### config.mk
export PLATFORM = asap7
export DESIGN_NAME = freq_meter
export DESIGN_NICKNAME = d
export VERILOG_FILES = /design/src/rtl/freq_meter_pkg.sv /design/src/rtl/sync_edge.sv /design/src/rtl/freq_meter.sv
export SDC_FILE = /design/constraint.sdc
export NUM_CORES = 1
export LEC_CHECK = 0
export ABC_AREA = 1
export BUFFER_PORTS_ARGS = -buffer_cell BUFx2_ASAP7_75t_R
export CAP_MARGIN = 10
export CORE_MARGIN = 2.5
export CORE_UTILIZATION = 45
export CORNER = BC
export CTS_CLUSTER_DIAMETER = 15
export DETAILED_ROUTE_END_ITERATION = 12
export PLACE_DENSITY_LB_ADDON = 0.08
export REMOVE_ABC_BUFFERS = 1
export SYNTH_ARGS = -nofsm -noshare
export SYNTH_HDL_FRONTEND = slang
export SYNTH_SLANG_ARGS = --single-unit
### constraint.sdc
# times in ps, capacitances in fF
create_clock -name clk -period 330 [get_ports clk]
set_clock_uncertainty 20 [all_clocks]
set_input_delay 49.5 -clock clk [delete_from_list [all_inputs] [get_ports clk]]
set_output_delay 49.5 -clock clk [all_outputs]
set_load 2 [all_outputs]
### src/rtl/freq_meter_pkg.sv
// Shared constants for the frequency meter: FSM state encodings and default parameters.
package freq_meter_pkg;

  localparam int unsigned DefGateCycles = 100_000_000;
  localparam int unsigned DefCntW       = 32;
  localparam int unsigned DefSyncStages = 2;

  typedef logic [1:0] fm_state_t;

  localparam fm_state_t ST_IDLE   = 2'd0;
  localparam fm_state_t ST_GATE   = 2'd1;
  localparam fm_state_t ST_REPORT = 2'd2;

endpackage

### src/rtl/sync_edge.sv
// Multi-flop synchroniser for an asynchronous level with a registered rising-edge pulse.
module sync_edge #(
  parameter int unsigned SYNC_STAGES = 2
) (
  input  logic clk,
  input  logic rst_n,
  input  logic d_i,
  output logic rise_o
);

  logic [SYNC_STAGES-1:0] sync_q;
  logic                   dly_q;
  logic                   rise_q;

  always_ff @(posedge clk or negedge rst_n) begin
    if (!rst_n) begin
      sync_q <= '0;
      dly_q  <= 1'b0;
      rise_q <= 1'b0;
    end else begin
      sync_q <= {sync_q[SYNC_STAGES-2:0], d_i};
      dly_q  <= sync_q[SYNC_STAGES-1];
      rise_q <= sync_q[SYNC_STAGES-1] & ~dly_q;
    end
  end

  assign rise_o = rise_q;

endmodule

### src/rtl/freq_meter.sv
// Counts rising edges of an asynchronous input over a fixed gate window and reports each window.
// Optional macro FREQ_METER_PERIOD_EN adds an edge-to-edge period measurement.
module freq_meter
  import freq_meter_pkg::*;
#(
  parameter int unsigned GATE_CYCLES = DefGateCycles,
  parameter int unsigned CNT_W       = DefCntW,
  parameter int unsigned SYNC_STAGES = DefSyncStages
) (
  input  logic             clk,
  input  logic             rst_n,
  input  logic             sig_in,
  input  logic             enable,
  output logic [CNT_W-1:0] count,
  output logic             count_valid,
  output logic             overflow,
`ifdef FREQ_METER_PERIOD_EN
  output logic [CNT_W-1:0] period,
  output logic             period_valid,
`endif
  output logic             busy
);

  localparam int unsigned GateW = (GATE_CYCLES > 1) ? $clog2(GATE_CYCLES) : 1;
  localparam logic [GateW-1:0] GateLast = GateW'(GATE_CYCLES - 1);
  localparam logic [CNT_W-1:0] CntMax = '1;

  logic rise;

  sync_edge #(
    .SYNC_STAGES(SYNC_STAGES)
  ) u_sync_edge (
    .clk   (clk),
    .rst_n (rst_n),
    .d_i   (sig_in),
    .rise_o(rise)
  );

  fm_state_t        state_q, state_d;
  logic [GateW-1:0] gate_q, gate_d;
  logic [CNT_W-1:0] acc_q, acc_d;
  logic             sat_q, sat_d;
  logic [CNT_W-1:0] count_q, count_d;
  logic             ovf_q, ovf_d;
  logic             valid_q, valid_d;
  logic             busy_q, busy_d;

  always_comb begin
    state_d = state_q;
    gate_d  = gate_q;
    acc_d   = acc_q;
    sat_d   = sat_q;
    count_d = count_q;
    ovf_d   = ovf_q;
    valid_d = 1'b0;
    case (state_q)
      ST_IDLE: begin
        gate_d = '0;
        acc_d  = '0;
        sat_d  = 1'b0;
        if (enable) state_d = ST_GATE;
      end
      ST_GATE: begin
        if (!enable) begin
          state_d = ST_IDLE;
          gate_d  = '0;
          acc_d   = '0;
          sat_d   = 1'b0;
        end else begin
          gate_d = gate_q + 1'b1;
          if (rise) begin
            if (acc_q == CntMax) sat_d = 1'b1;
            else                 acc_d = acc_q + 1'b1;
          end
          // Result is latched on entry to REPORT so the strobe lands in the REPORT cycle.
          if (gate_q == GateLast) begin
            state_d = ST_REPORT;
            gate_d  = '0;
            count_d = acc_d;
            ovf_d   = sat_d;
            valid_d = 1'b1;
          end
        end
      end
      ST_REPORT: begin
        gate_d  = '0;
        acc_d   = '0;
        sat_d   = 1'b0;
        state_d = enable ? ST_GATE : ST_IDLE;
      end
      default: state_d = ST_IDLE;
    endcase
    busy_d = (state_d == ST_GATE);
  end

  always_ff @(posedge clk or negedge rst_n) begin
    if (!rst_n) begin
      state_q <= ST_IDLE;
      gate_q  <= '0;
      acc_q   <= '0;
      sat_q   <= 1'b0;
      count_q <= '0;
      ovf_q   <= 1'b0;
      valid_q <= 1'b0;
      busy_q  <= 1'b0;
    end else begin
      state_q <= state_d;
      gate_q  <= gate_d;
      acc_q   <= acc_d;
      sat_q   <= sat_d;
      count_q <= count_d;
      ovf_q   <= ovf_d;
      valid_q <= valid_d;
      busy_q  <= busy_d;
    end
  end

  assign count       = count_q;
  assign count_valid = valid_q;
  assign overflow    = ovf_q;
  assign busy        = busy_q;

`ifdef FREQ_METER_PERIOD_EN
  logic [CNT_W-1:0] per_cnt_q, period_q;
  logic             seen_q, pvalid_q;

  // Free-running, independent of enable; the first edge after reset only arms it.
  always_ff @(posedge clk or negedge rst_n) begin
    if (!rst_n) begin
      per_cnt_q <= '0;
      period_q  <= '0;
      seen_q    <= 1'b0;
      pvalid_q  <= 1'b0;
    end else if (rise) begin
      per_cnt_q <= CNT_W'(1);
      if (seen_q) period_q <= per_cnt_q;
      pvalid_q  <= seen_q;
      seen_q    <= 1'b1;
    end else begin
      if (per_cnt_q != CntMax) per_cnt_q <= per_cnt_q + 1'b1;
      pvalid_q <= 1'b0;
    end
  end

  assign period       = period_q;
  assign period_valid = pvalid_q;
`endif

endmodule
==> results.md, run 1 <==
- The clock drives 99 sinks.
- The number of fill cells in the layout is around 1100.
- Counting flops with an async set or reset pin after synthesis yields a share of 1.00.
- The net count of the finished layout is slightly above 800.
- The class of the most critical setup path is reg2reg.
- The worst-case IR drop observed on VDD is 2.65 mV.
- The first detailed-routing pass took 2 iterations.
- The number of max-cap violations is 0.
- Once placement finished, the instance area stood at slightly above 100 um2.
- The congestion estimate from routability-driven global placement came to roughly 0.54.
- The half-perimeter wire length after placement is about 1.3 mm.
- The startpoint class of the critical path is a flop.
- Post-CTS repair changed the size of 0 cells.
- Port buffering added 38 buffers.
- Counting flops and latches in the post-synthesis netlist gives between 90 and 100.
- In this run the worst path has a maximum fanout of 9.
- The slew at the pin closest to its max-slew limit is roughly 100 ps.
- The detailed router finished its first iteration with ~70 violations.
- The DRC violations left is 0.
- The fraction of layout cells with a size suffix above 1 is 0.192.
- The worst path needs between 200 and 300 ps of the cycle, external delays included.
- Final hold analysis gives a worst-case slack of roughly 1.1 ps.
- In the final layout, the multi-input gates occupy a little under 50 um2.
- The post-route cell area is slightly above 100 um2.
- The hold violation count in the final report is 0.
- The area growth from synthesis to layout is 12.9%.
- Counting every instance in the synthesized netlist gives 670.
- Entering global routing, the biggest net connects 54 pins.
- The overall via count from detail_route is 5864.
- Setup repair after global routing left no endpoint under its margin.
- After detailed routing, the total wire length is roughly 1.8 mm.
- The class of the most critical hold timing path is in2async.
- The full die area is between 300 and 400 um2.
- The worst pin sits at a relative slew slack of 0.686.
- The flow ran to the end, and the final reports show no timing, DRC or antenna violations.
- The final number of setup-violating endpoints is 0.
- The most used flip-flop cell after synthesis is DFFASRHQNx1_ASAP7_75t_R.
- The cell area after synthesis is approximately 90 um2.
- Across the whole layout, storage elements account for 37.5 um2.
- The later pin in the worst-skew pair is clocked with a latency of roughly 50 ps.
- The distinct cell type count of the synthesized netlist is 33.
- The type of element capturing the critical path is a flop.
- 0 antenna diodes ended up in the layout.
- The average wire per cell in the routed design is ~1.9 um.
- Clock-pin slew was measured on the worst setup and hold paths at approximately 23 ps.
- The total routing usage reported by global routing is 0.0589.
- The number of primary I/O pins is 39.
- The number of global-route vias before repair was approximately 5600.
- For this run, the number of Yosys warnings is 1.
- The count of standard-cell rows is 52.
- The area of the core is between 150 and 200 um2.
- Dividing the synthesized area by the synthesized cell count gives 0.137 um2.
- Counting the buffers created by CTS gives 9.
- The cell chosen for the clock root is BUFx4_ASAP7_75t_R.
- The total count of max-transition violations in the final report is 0.
- Power spread over the standard cell area amounts to roughly 5600 nW/um2.
- Of the available clock period, the critical path in the final layout requires 0.819.
- The maximum level of the CTS H-tree is 3.
- In this run the static leakage power is around 50 nW.
- The portion of the post-synthesis area used by sequential elements is 0.409.
- In this run the remaining antenna-violating nets after routing total 0.
- TritonCTS built the clock tree.
- The signal arrival time at the worst endpoint is between 200 and 300 ps.
- The initial utilization of the core area, before any placement, comes to 0.460.
- The longest clock path from root to sink contains 2 buffers.
- The die is approximately 19 um tall.
- The required time of the critical path is ~350 ps.
- After global routing the overflow that remains totals 0.
- Derived from the worst setup path, the maximum achievable clock frequency is around 3700 MHz.
- From left edge to right edge, the die measures about 19 um.
- Using the TritonRoute via totals, the vias-per-cell ratio works out to between 6 and 7.
- The first-pass GRT wire length is ~2.9 mm.
-- Yosys cell counts (3+ instances only) --
master | n | area, um2
NAND2x2_ASAP7_75t_R | 8 | 1.17
BUFx2_ASAP7_75t_R | 14 | 1.02
DFFASRHQNx1_ASAP7_75t_R | 99 | 37.5
AND2x2_ASAP7_75t_R | 18 | 1.57
AO21x1_ASAP7_75t_R | 5 | 0.437
OR2x2_ASAP7_75t_R | 16 | 1.40
BUFx3_ASAP7_75t_R | 3 | 0.262
XOR2x2_ASAP7_75t_R | 18 | 2.89
NOR2x1_ASAP7_75t_R | 69 | 6.04
NOR3x1_ASAP7_75t_R | 9 | 1.44
OAI21x1_ASAP7_75t_R | 92 | 10.7
OAI22x1_ASAP7_75t_R | 12 | 1.75
NOR2x2_ASAP7_75t_R | 11 | 1.60
AND4x1_ASAP7_75t_R | 5 | 0.510
AND3x1_ASAP7_75t_R | 22 | 1.92
OR4x1_ASAP7_75t_R | 7 | 0.714
OA21x2_ASAP7_75t_R | 6 | 0.612
INVx1_ASAP7_75t_R | 99 | 4.33
NAND3x1_ASAP7_75t_R | 13 | 2.08
XNOR2x2_ASAP7_75t_R | 6 | 0.962
AOI21x1_ASAP7_75t_R | 7 | 0.816
NAND2x1_ASAP7_75t_R | 118 | 10.3
-- sequential cells by signal, indices dropped and copies added, names as in the netlist --
name                flops
acc_q                  32
count                  32
gate_q                 27
overflow                1
sat_q                   1
state_q                 2
u_sync_edge.dly_q       1
u_sync_edge.rise_o      1
u_sync_edge.sync_q      2
-- cells by family after synthesis --
group | Yosys count | synth area share
AO/OA/AOI/OAI | 126 | 0.163
XOR/XNOR | 24 | 0.0420
buffers and inverters | 120 | 0.0663
flip-flops | 99 | 0.409
other | 1 | 0.000477
AND/OR/NAND/NOR | 300 | 0.319
-- repair_timing --
| item | 4_1_cts | 5_1_grt |
|---|---|---|
| hold buffers | 5 | 0 |
| hold endpoints to repair | 7 | 0 |
| setup buffers | 0 | 0 |
-- per-layer routing --
layer | wire [um] | global-route usage | up-vias
M7 | 0 | 0 | -
M5 | 37 | 0.0119 | 0
M6 | 0 | 0 | 0
M4 | 97 | 0.0142 | 41
M1 | - | - | 2291
M2 | 666 | 0.125 | 3331
M3 | 950 | 0.132 | 201
-- through the flow --
step / power (W) / TNS, ps / utilization / worst slack, ps / instances
finish: 0.000583 / 0 / 0.519 / 59.9 / 921
global route: 0.000605 / 0 / 0.519 / 51.0 / 921
CTS: 0.000589 / 0 / 0.519 / 63.3 / 921
detailed placement: 0.000301 / 0 / 0.508 / 67.1 / 900
global placement: 0.000301 / 0 / 0.508 / 70.6 / 900
floorplan: 0.000286 / -663 / - / -58.3 / 749
-- cell type report --
type | count | share of cell area
inverters | 101 | 0.0438
well taps | 104 | 0.0293
repair buffers | 52 | 0.0396
clock buffers | 13 | 0.0158
tie cells | 99 | 0.0418
clock inverters | 3 | 0.00296
flip-flops and latches | 99 | 0.362
multi-input cells | 450 | 0.464
-- layout by cell type, fill, tap and decap left out, types with 11 or more instances in the layout --
master	n
AND2x2_ASAP7_75t_R	18
NOR2x1_ASAP7_75t_R	69
OAI22x1_ASAP7_75t_R	12
NAND2x1_ASAP7_75t_R	118
OAI21x1_ASAP7_75t_R	92
TIEHIx1_ASAP7_75t_R	99
INVx1_ASAP7_75t_R	99
NOR2x2_ASAP7_75t_R	11
OR2x2_ASAP7_75t_R	16
NAND3x1_ASAP7_75t_R	13
AND3x1_ASAP7_75t_R	22
DFFASRHQNx1_ASAP7_75t_R	99
BUFx2_ASAP7_75t_R	44
XOR2x2_ASAP7_75t_R	18
-- critical path: stages (launching register included) --
cell and delay [ps]:
DFFASRHQNx1_ASAP7_75t_R 63, NOR2x2_ASAP7_75t_R 17, NAND2x1_ASAP7_75t_R 14, NOR2x1_ASAP7_75t_R 19, NAND2x2_ASAP7_75t_R 26, NOR2x2_ASAP7_75t_R 30
INVx6_ASAP7_75t_R 17, AND3x4_ASAP7_75t_R 23, OAI21x1_ASAP7_75t_R 10, NAND2x2_ASAP7_75t_R 9
-- power by group --
group          internal, W  switching (W)  leakage, nW   total, W
registers         0.000252     0.00000191         9.99   0.000254
clock network     0.000131       0.000158         1.58   0.000290
logic           0.00000709      0.0000328         37.6  0.0000399
-- path summary, 6_finish.rpt --
path / from / end / slack (ps) / cells past startpoint
max reg2reg: acc_q[16] / count[12] / 60 / 9
max in group asynchronous: rst_n / gate_q[14] / 252 / 3
max: acc_q[16] / count[12] / 60 / 9
min: rst_n / count[11] / 1 / 3
min reg2reg: u_sync_edge.sync_q[0] / u_sync_edge.sync_q[1] / 12 / 1
min in group clk: enable / state_q[0] / 3 / 2
Power figures use the tool's default switching activity.
==> inputs of run 2 (changes only) <==
Clock period 330 ps to 280 ps, I/O delays scaled along.
==> results.md, run 2 (same netlist as run 1, synthesis figures left out) <==
- The number of primary I/O pins is 39.
- The number of global-route vias before repair is slightly below 6000.
- The type of element capturing the critical path is a flop.
- The number of violations reported at the end of detailed-routing iteration 0 is 109.
- The DRC violations left is 0.
- The total number of nets in the final design is ~840.
- The overall via count from detail_route is about 6000.
- The maximum number of pins on one net before global-route repair is 42.
- The clock insertion delay at the later pin of the skew report is approximately 51 ps.
- The worst-case IR drop observed on VDD is about 2.7 mV.
- The first-pass GRT wire length is a little over 3 mm.
- In this run the power density over the cells is ~6700 nW/um2.
- STA classifies the critical path startpoint as a flop.
- The class of the most critical hold timing path is in2async.
- Summed over all layers, the routed wires come to approximately 1.9 mm.
- Detailed placement finished with a half-perimeter wire length of between 1 and 1.5 mm.
- The post-route core utilization is 0.531.
- The hold violation count in the final report is 0.
- Setup repair after global routing left no endpoint under its margin.
- The die extent in x is roughly 19 um.
- For this run, global-route usage on M3 was measured as 0.137.
- The total routing usage reported by global routing is 0.0625.
- Buffers inserted during clock tree synthesis total 9.
- The flow ran to the end, and the final reports show no timing, DRC or antenna violations.
- Setup violations remaining at the end of the flow were counted as 0.
- The maximum level of the CTS H-tree is 3.
- The die height is between 15 and 20 um.
- The slew at the pin closest to its max-slew limit is between 90 and 100 ps.
- The congestion estimate from routability-driven global placement came to 0.533.
- During placement, the flow inserted port buffers numbering 38.
- At the worst endpoint, the required time is roughly 300 ps.
- The sum of internal, switching and leakage power is slightly above 0.0007 W.
- Leaving out fill and tap cells, the most frequent cell in the layout is NAND2x1_ASAP7_75t_R.
- Setup slack on the critical path of the routed design comes to 13.1 ps.
- Clock-pin slew was measured on the worst setup and hold paths at approximately 23 ps.
- The maximum clock frequency is 3750 MHz.
- The library cells used most frequently in the layout, excluding fill and tap cells, are NAND2x1_ASAP7_75t_R (118), INVx1_ASAP7_75t_R (99), DFFASRHQNx1_ASAP7_75t_R (99), TIEHIx1_ASAP7_75t_R (99), OAI21x1_ASAP7_75t_R (92).
- The repair_antennas step left the layout with diodes totalling 0.
- Data on the critical path arrives at its endpoint at 283 ps.
- In this run the core area contains between 50 and 60 standard-cell rows.
- The worst setup path is of the reg2reg kind.
- The total count of max-transition violations in the final report is 0.
- The initial utilization of the core area, before any placement, comes to 0.460.
- Summed over all layers, the global routing overflow is 0.
- The layout-stage area growth over the synthesis result is 15.5%.
- In the routed layout, each cell is associated on average with a via count of about 6.3.
- TritonCTS built the clock tree.
- The most utilized layer in the global route result is M2.
- In the global route stage, M4 resource usage came out at 0.0139.
- The maximum fanout encountered on the critical timing path is slightly above 40.
- The maximum clock insertion buffer count is 2.
- Counting cells, the worst reg-to-reg path comes to 9.
- The non-filler instance count after layout is between 900 and 1000.
- The average wire per cell in the routed design is between 1.5 and 2 um.
- In this run the static leakage power is between 50 and 60 nW.
- For this run, global-route usage on M2 was measured as 0.137.
- The number of clock sinks is 99.
- The die covers around 370 um2.
- The fraction of layout cells with a size suffix above 1 is 0.218.
- For this run, the detailed router's first-pass iteration total came to 3.
- The worst pin sits at a relative slew slack of 0.713.
- Once detail routing completed, the nets flagged for antenna violations numbered 0.
- The area of the core is 199 um2.
- The pre-CTS setup slack is 22.5 ps.
- The final worst-path cycle share is 0.953.
- The number of max-cap violations is 0.
- For the finished layout, the period the worst path requires is between 200 and 300 ps.
- The cell count after placement is between 900 and 1000.
- CTS placed an instance of BUFx4_ASAP7_75t_R at the clock tree root.
- The final sum of negative setup slack is 0 ps.
[run 2: cell count changes in the layout (fill, tap and decap cells not counted), sizes merged]
cell / previous run / this run
BUF: 65 / 92
[run 2: final timing paths]
check / from / end / slack [ps]
setup / recovery: gate_q[20] / count[22] / 13
hold / removal: rst_n / count[13] / 2
setup reg to reg: gate_q[20] / count[22] / 13
hold reg to reg: u_sync_edge.sync_q[0] / u_sync_edge.sync_q[1] / 12
max in group asynchronous: rst_n / acc_q[1] / 163
min in group clk: sig_in / u_sync_edge.sync_q[0] / 4
[run 2: repair_timing]
| action | in CTS | in global routing |
|---|---|---|
| setup buffers | 0 | 1 |
| hold buffers | 7 | 0 |
| endpoints found under the hold margin | 30 | 0 |
| resized for setup | 0 | 0 |
| setup endpoints to repair | 0 | 3 |
[run 2: layer usage]
layer  up-vias  wire length [um]
M7           -                 0
M6           0                 0
M3         194              1010
M4          35               106
M1        2345                 -
M2        3418               716
M5           0                35
[run 2: area by class of cell]
| cell class | count | area, um2 |
|---|---|---|
| fill | 1114 | 93.4 |
| clock buffer | 13 | 1.74 |
| multi-input combinational | 450 | 48.1 |
| clock inverter | 3 | 0.306 |
| tap | 104 | 3.03 |
| inverter | 101 | 4.53 |
| timing repair buffer | 79 | 6.43 |
| sequential | 99 | 37.5 |
| tie | 99 | 4.33 |
[run 2: critical path, cell delays in order (launching register included)]
cell                     delay (ps)
DFFASRHQNx1_ASAP7_75t_R          55
NOR2x1_ASAP7_75t_R               20
NAND2x1_ASAP7_75t_R              22
INVx1_ASAP7_75t_R                16
NAND3x1_ASAP7_75t_R              16
NOR2x1_ASAP7_75t_R               14
NAND3x1_ASAP7_75t_R              13
BUFx6f_ASAP7_75t_R               30
NAND2x1_ASAP7_75t_R              15
OAI21x1_ASAP7_75t_R               8
[run 2: metrics by stage]
stage / hold slack (ps) / instance area [um2]
final: 2.40 / 106
after global routing: 2.57 / 106
after CTS: 1.83 / 106
after detailed placement: 12.0 / 103
after global placement: 11.6 / 103
after floorplan: 5.10 / 94.5
[run 2: where the power goes]
part,internal [W],switching [W]
clock network,0.000166,0.000192
logic,0.00000960,0.0000393
registers,0.000297,0.00000228
total,0.000473,0.000234
==> inputs of run 3 (changes only) <==
==> constraint.sdc (replaced) <==
# times in ps, capacitances in fF
create_clock -name clk -period 280 [get_ports clk]
set_clock_uncertainty 20 [all_clocks]
set_input_delay 56 -clock clk [delete_from_list [all_inputs] [get_ports clk]]
set_output_delay 56 -clock clk [all_outputs]
set_load 2 [all_outputs]
==> results.md, run 3 (same netlist as run 1, synthesis figures left out) <==
- The flow ran to the end, and the final reports show no timing, DRC or antenna violations.
- The slew at the pin closest to its max-slew limit is ~110 ps.
- In the global route stage, overall resource usage came out at 0.0617.
- The startpoint of the worst hold path is sig_in.
- The hold violation count in the final report is 0.
- The clock insertion delay at the later pin of the skew report is 51 ps.
- The number of max-cap violations is 0.
- After clock tree synthesis, the clock-pin slew on the worst setup and hold paths is approximately 24 ps.
- The final worst-path cycle share is 0.959.
- Power spread over the standard cell area amounts to about 6500 nW/um2.
- The number of I/O port buffers is 38.
- The share of total power dissipated in the clock network is 0.494.
- The cell chosen for the clock root is BUFx4_ASAP7_75t_R.
- The number of buffers inserted by post-CTS setup repair is 0.
- The final number of setup-violating endpoints is 0.
- The hold-fix buffer count after cts is 3.
- Including well taps, the total number of placed cells is around 930.
- For this run, the detailed router's first-pass iteration total came to 3.
- The share of total power dissipated in combinational logic is 0.070.
- The number of clock buffers added by TritonCTS is 9.
- The effective utilization at floorplan is 0.460.
- The setup slack after layout is between 10 and 15 ps.
- The total overflow left after global routing is 0.
- Of the total power, registers draw 0.436.
- The count of standard-cell rows is 52.
- The total count of max-transition violations in the final report is 0.
- Compared with the post-synthesis result, the final layout area differs by 15.3%.
- The depth of the worst register-to-register path is 9.
- The die height is 19.3 um.
- The first-pass GRT wire length is a little under 3 mm.
- The class of the most critical setup path is reg2reg.
- The maximum fanout encountered on the critical timing path is around 40.
- The number of global-route vias before repair was 5707.
- The maximum level of the CTS H-tree is 3.
- IR analysis of the VDD net gives a maximum drop of about 2.5 mV.
- Once detail routing completed, the nets flagged for antenna violations numbered 0.
- STA classifies the critical path startpoint as a flop.
- Entering global routing, the biggest net connects 42 pins.
- The fraction of layout cells with a size suffix above 1 is 0.214.
- After detailed routing, the average wire length per cell comes to 1.95 um.
- The type of element capturing the critical path is a flop.
- For the worst setup path, the data required time is about 300 ps.
- The overall via count from detail_route is 6005.
- Measured along the x axis, the die boundary spans roughly 19 um.
- For the finished layout, the period the worst path requires is between 200 and 300 ps.
- The internal power component is 0.000446 W.
- The full die area is about 370 um2.
- The number of primary I/O pins is 39.
- The clock tree from TritonCTS is done.
- The start of the worst register-to-register path is gate_q[20].
- The number of clock sinks is roughly 100.
- After the flow finishes, the layout carries non-filler instances totaling about 940.
- The via count normalized by instance count is between 6 and 7.
- The library cells used most frequently in the layout, excluding fill and tap cells, are NAND2x1_ASAP7_75t_R (118), INVx1_ASAP7_75t_R (99), DFFASRHQNx1_ASAP7_75t_R (99), TIEHIx1_ASAP7_75t_R (99), OAI21x1_ASAP7_75t_R (92).
- Of the total power, the share spent switching nets is 0.350.
- Along the worst hold path, the cell count comes to 3.
- The commonest non-fill, non-tap cell in the layout is NAND2x1_ASAP7_75t_R.
- The class of the most critical hold timing path is in2reg.
- The detailed router finished its first iteration with 70 violations.
- The maximum clock frequency is between 3000 and 4000 MHz.
- The total number of nets in the final design is ~840.
- For the worst setup path, the data arrival time is approximately 290 ps.
- After detailed routing, the number of remaining DRC violations is 0.
- The routed wire length is between 1.5 and 2 mm.
- The pre-CTS setup slack is approximately 21 ps.
- The number of gates resized after CTS was 0.
- Measured against its own limit, the worst slew margin works out to 0.671.
- In this run the worst setup path begins at gate_q[20].
- The half-perimeter wire length after placement is between 1 and 1.5 mm.
- The area of the core is between 150 and 200 um2.
- The analysis attributes to cell leakage a power of approximately 53 nW.
- For this design the total switching power over the nets is around 0.00024 W.
- Setup repair after global routing left no endpoint under its margin.
- Fill cells in the final layout number approximately 1100.
- The maximum clock insertion buffer count is 2.
- The number of antenna repair diodes is 0.
- The congestion estimate from routability-driven global placement came to 0.539.
==> run 3: cell types whose count changed in the layout (fill, tap and decap cells not counted) <==
cell                      change
INVx5_ASAP7_75t_R             -1
BUFx8_ASAP7_75t_R             -2
BUFx2_ASAP7_75t_R             -4
CKINVDCx6p67_ASAP7_75t_R      +1
INVx4_ASAP7_75t_R             +1
INVx3_ASAP7_75t_R             +1
==> run 3: final timing paths <==
path	to	slack, ps
max	count[10]	11
min	u_sync_edge.sync_q[0]	5
max reg2reg	count[10]	11
min reg2reg	u_sync_edge.sync_q[1]	11
max in group asynchronous	count[19]	162
min in group asynchronous	acc_q[10]	8
==> run 3: through the flow <==
stage | instance area (um2) | TNS (ps) | power [W] | hold slack, ps | util
final | 106 | 0 | 0.000686 | 4.81 | 0.530
after global routing | 106 | 0 | 0.000712 | 0.228 | 0.530
after CTS | 106 | 0 | 0.000693 | 2.39 | 0.530
after detailed placement | 103 | 0 | 0.000357 | 11.5 | 0.519
after global placement | 103 | 0 | 0.000356 | 11.4 | 0.519
after floorplan | 94.5 | -3904 | 0.000337 | 10.8 | -
==> run 3: worst max-delay path: stages (launching register included) <==
cell	delay [ps]
DFFASRHQNx1_ASAP7_75t_R	55
NOR2x1_ASAP7_75t_R	20
NAND2x1_ASAP7_75t_R	22
INVx1_ASAP7_75t_R	16
NAND3x1_ASAP7_75t_R	16
NOR2x1_ASAP7_75t_R	15
NAND3x1_ASAP7_75t_R	13
BUFx6f_ASAP7_75t_R	30
NAND2x1_ASAP7_75t_R	15
OAI21x1_ASAP7_75t_R	8
==> run 3: layer usage <==
metal	vias to the layer above	track usage	wire, um
M7	-	0	0
M2	3441	0.131	694
M6	0	0	0
M1	2337	-	-
M4	39	0.0140	98
M3	188	0.139	1010
M5	0	0.0124	37
==> run 3: cell type report <==
class	count	area, um2	share of cell area
clock buffer	11	1.39	0.0131
clock inverter	5	0.714	0.00676
inverter	101	4.53	0.0429
multi-input combinational	450	48.1	0.455
sequential	99	37.5	0.355
tap	104	3.03	0.0287
tie	99	4.33	0.0410
timing repair buffer	75	6.14	0.0581
==> run 3: power by group through the flow <==
stage	sequential [W]	combinational [W]	clock [W]
CTS	0.000299	0.0000483	0.000346
detailed placement	0.000309	0.0000473	0
finish	0.000299	0.0000483	0.000338
global placement	0.000309	0.0000470	0
global route	0.000299	0.0000518	0.000361
floorplan	0.000309	0.0000279	0
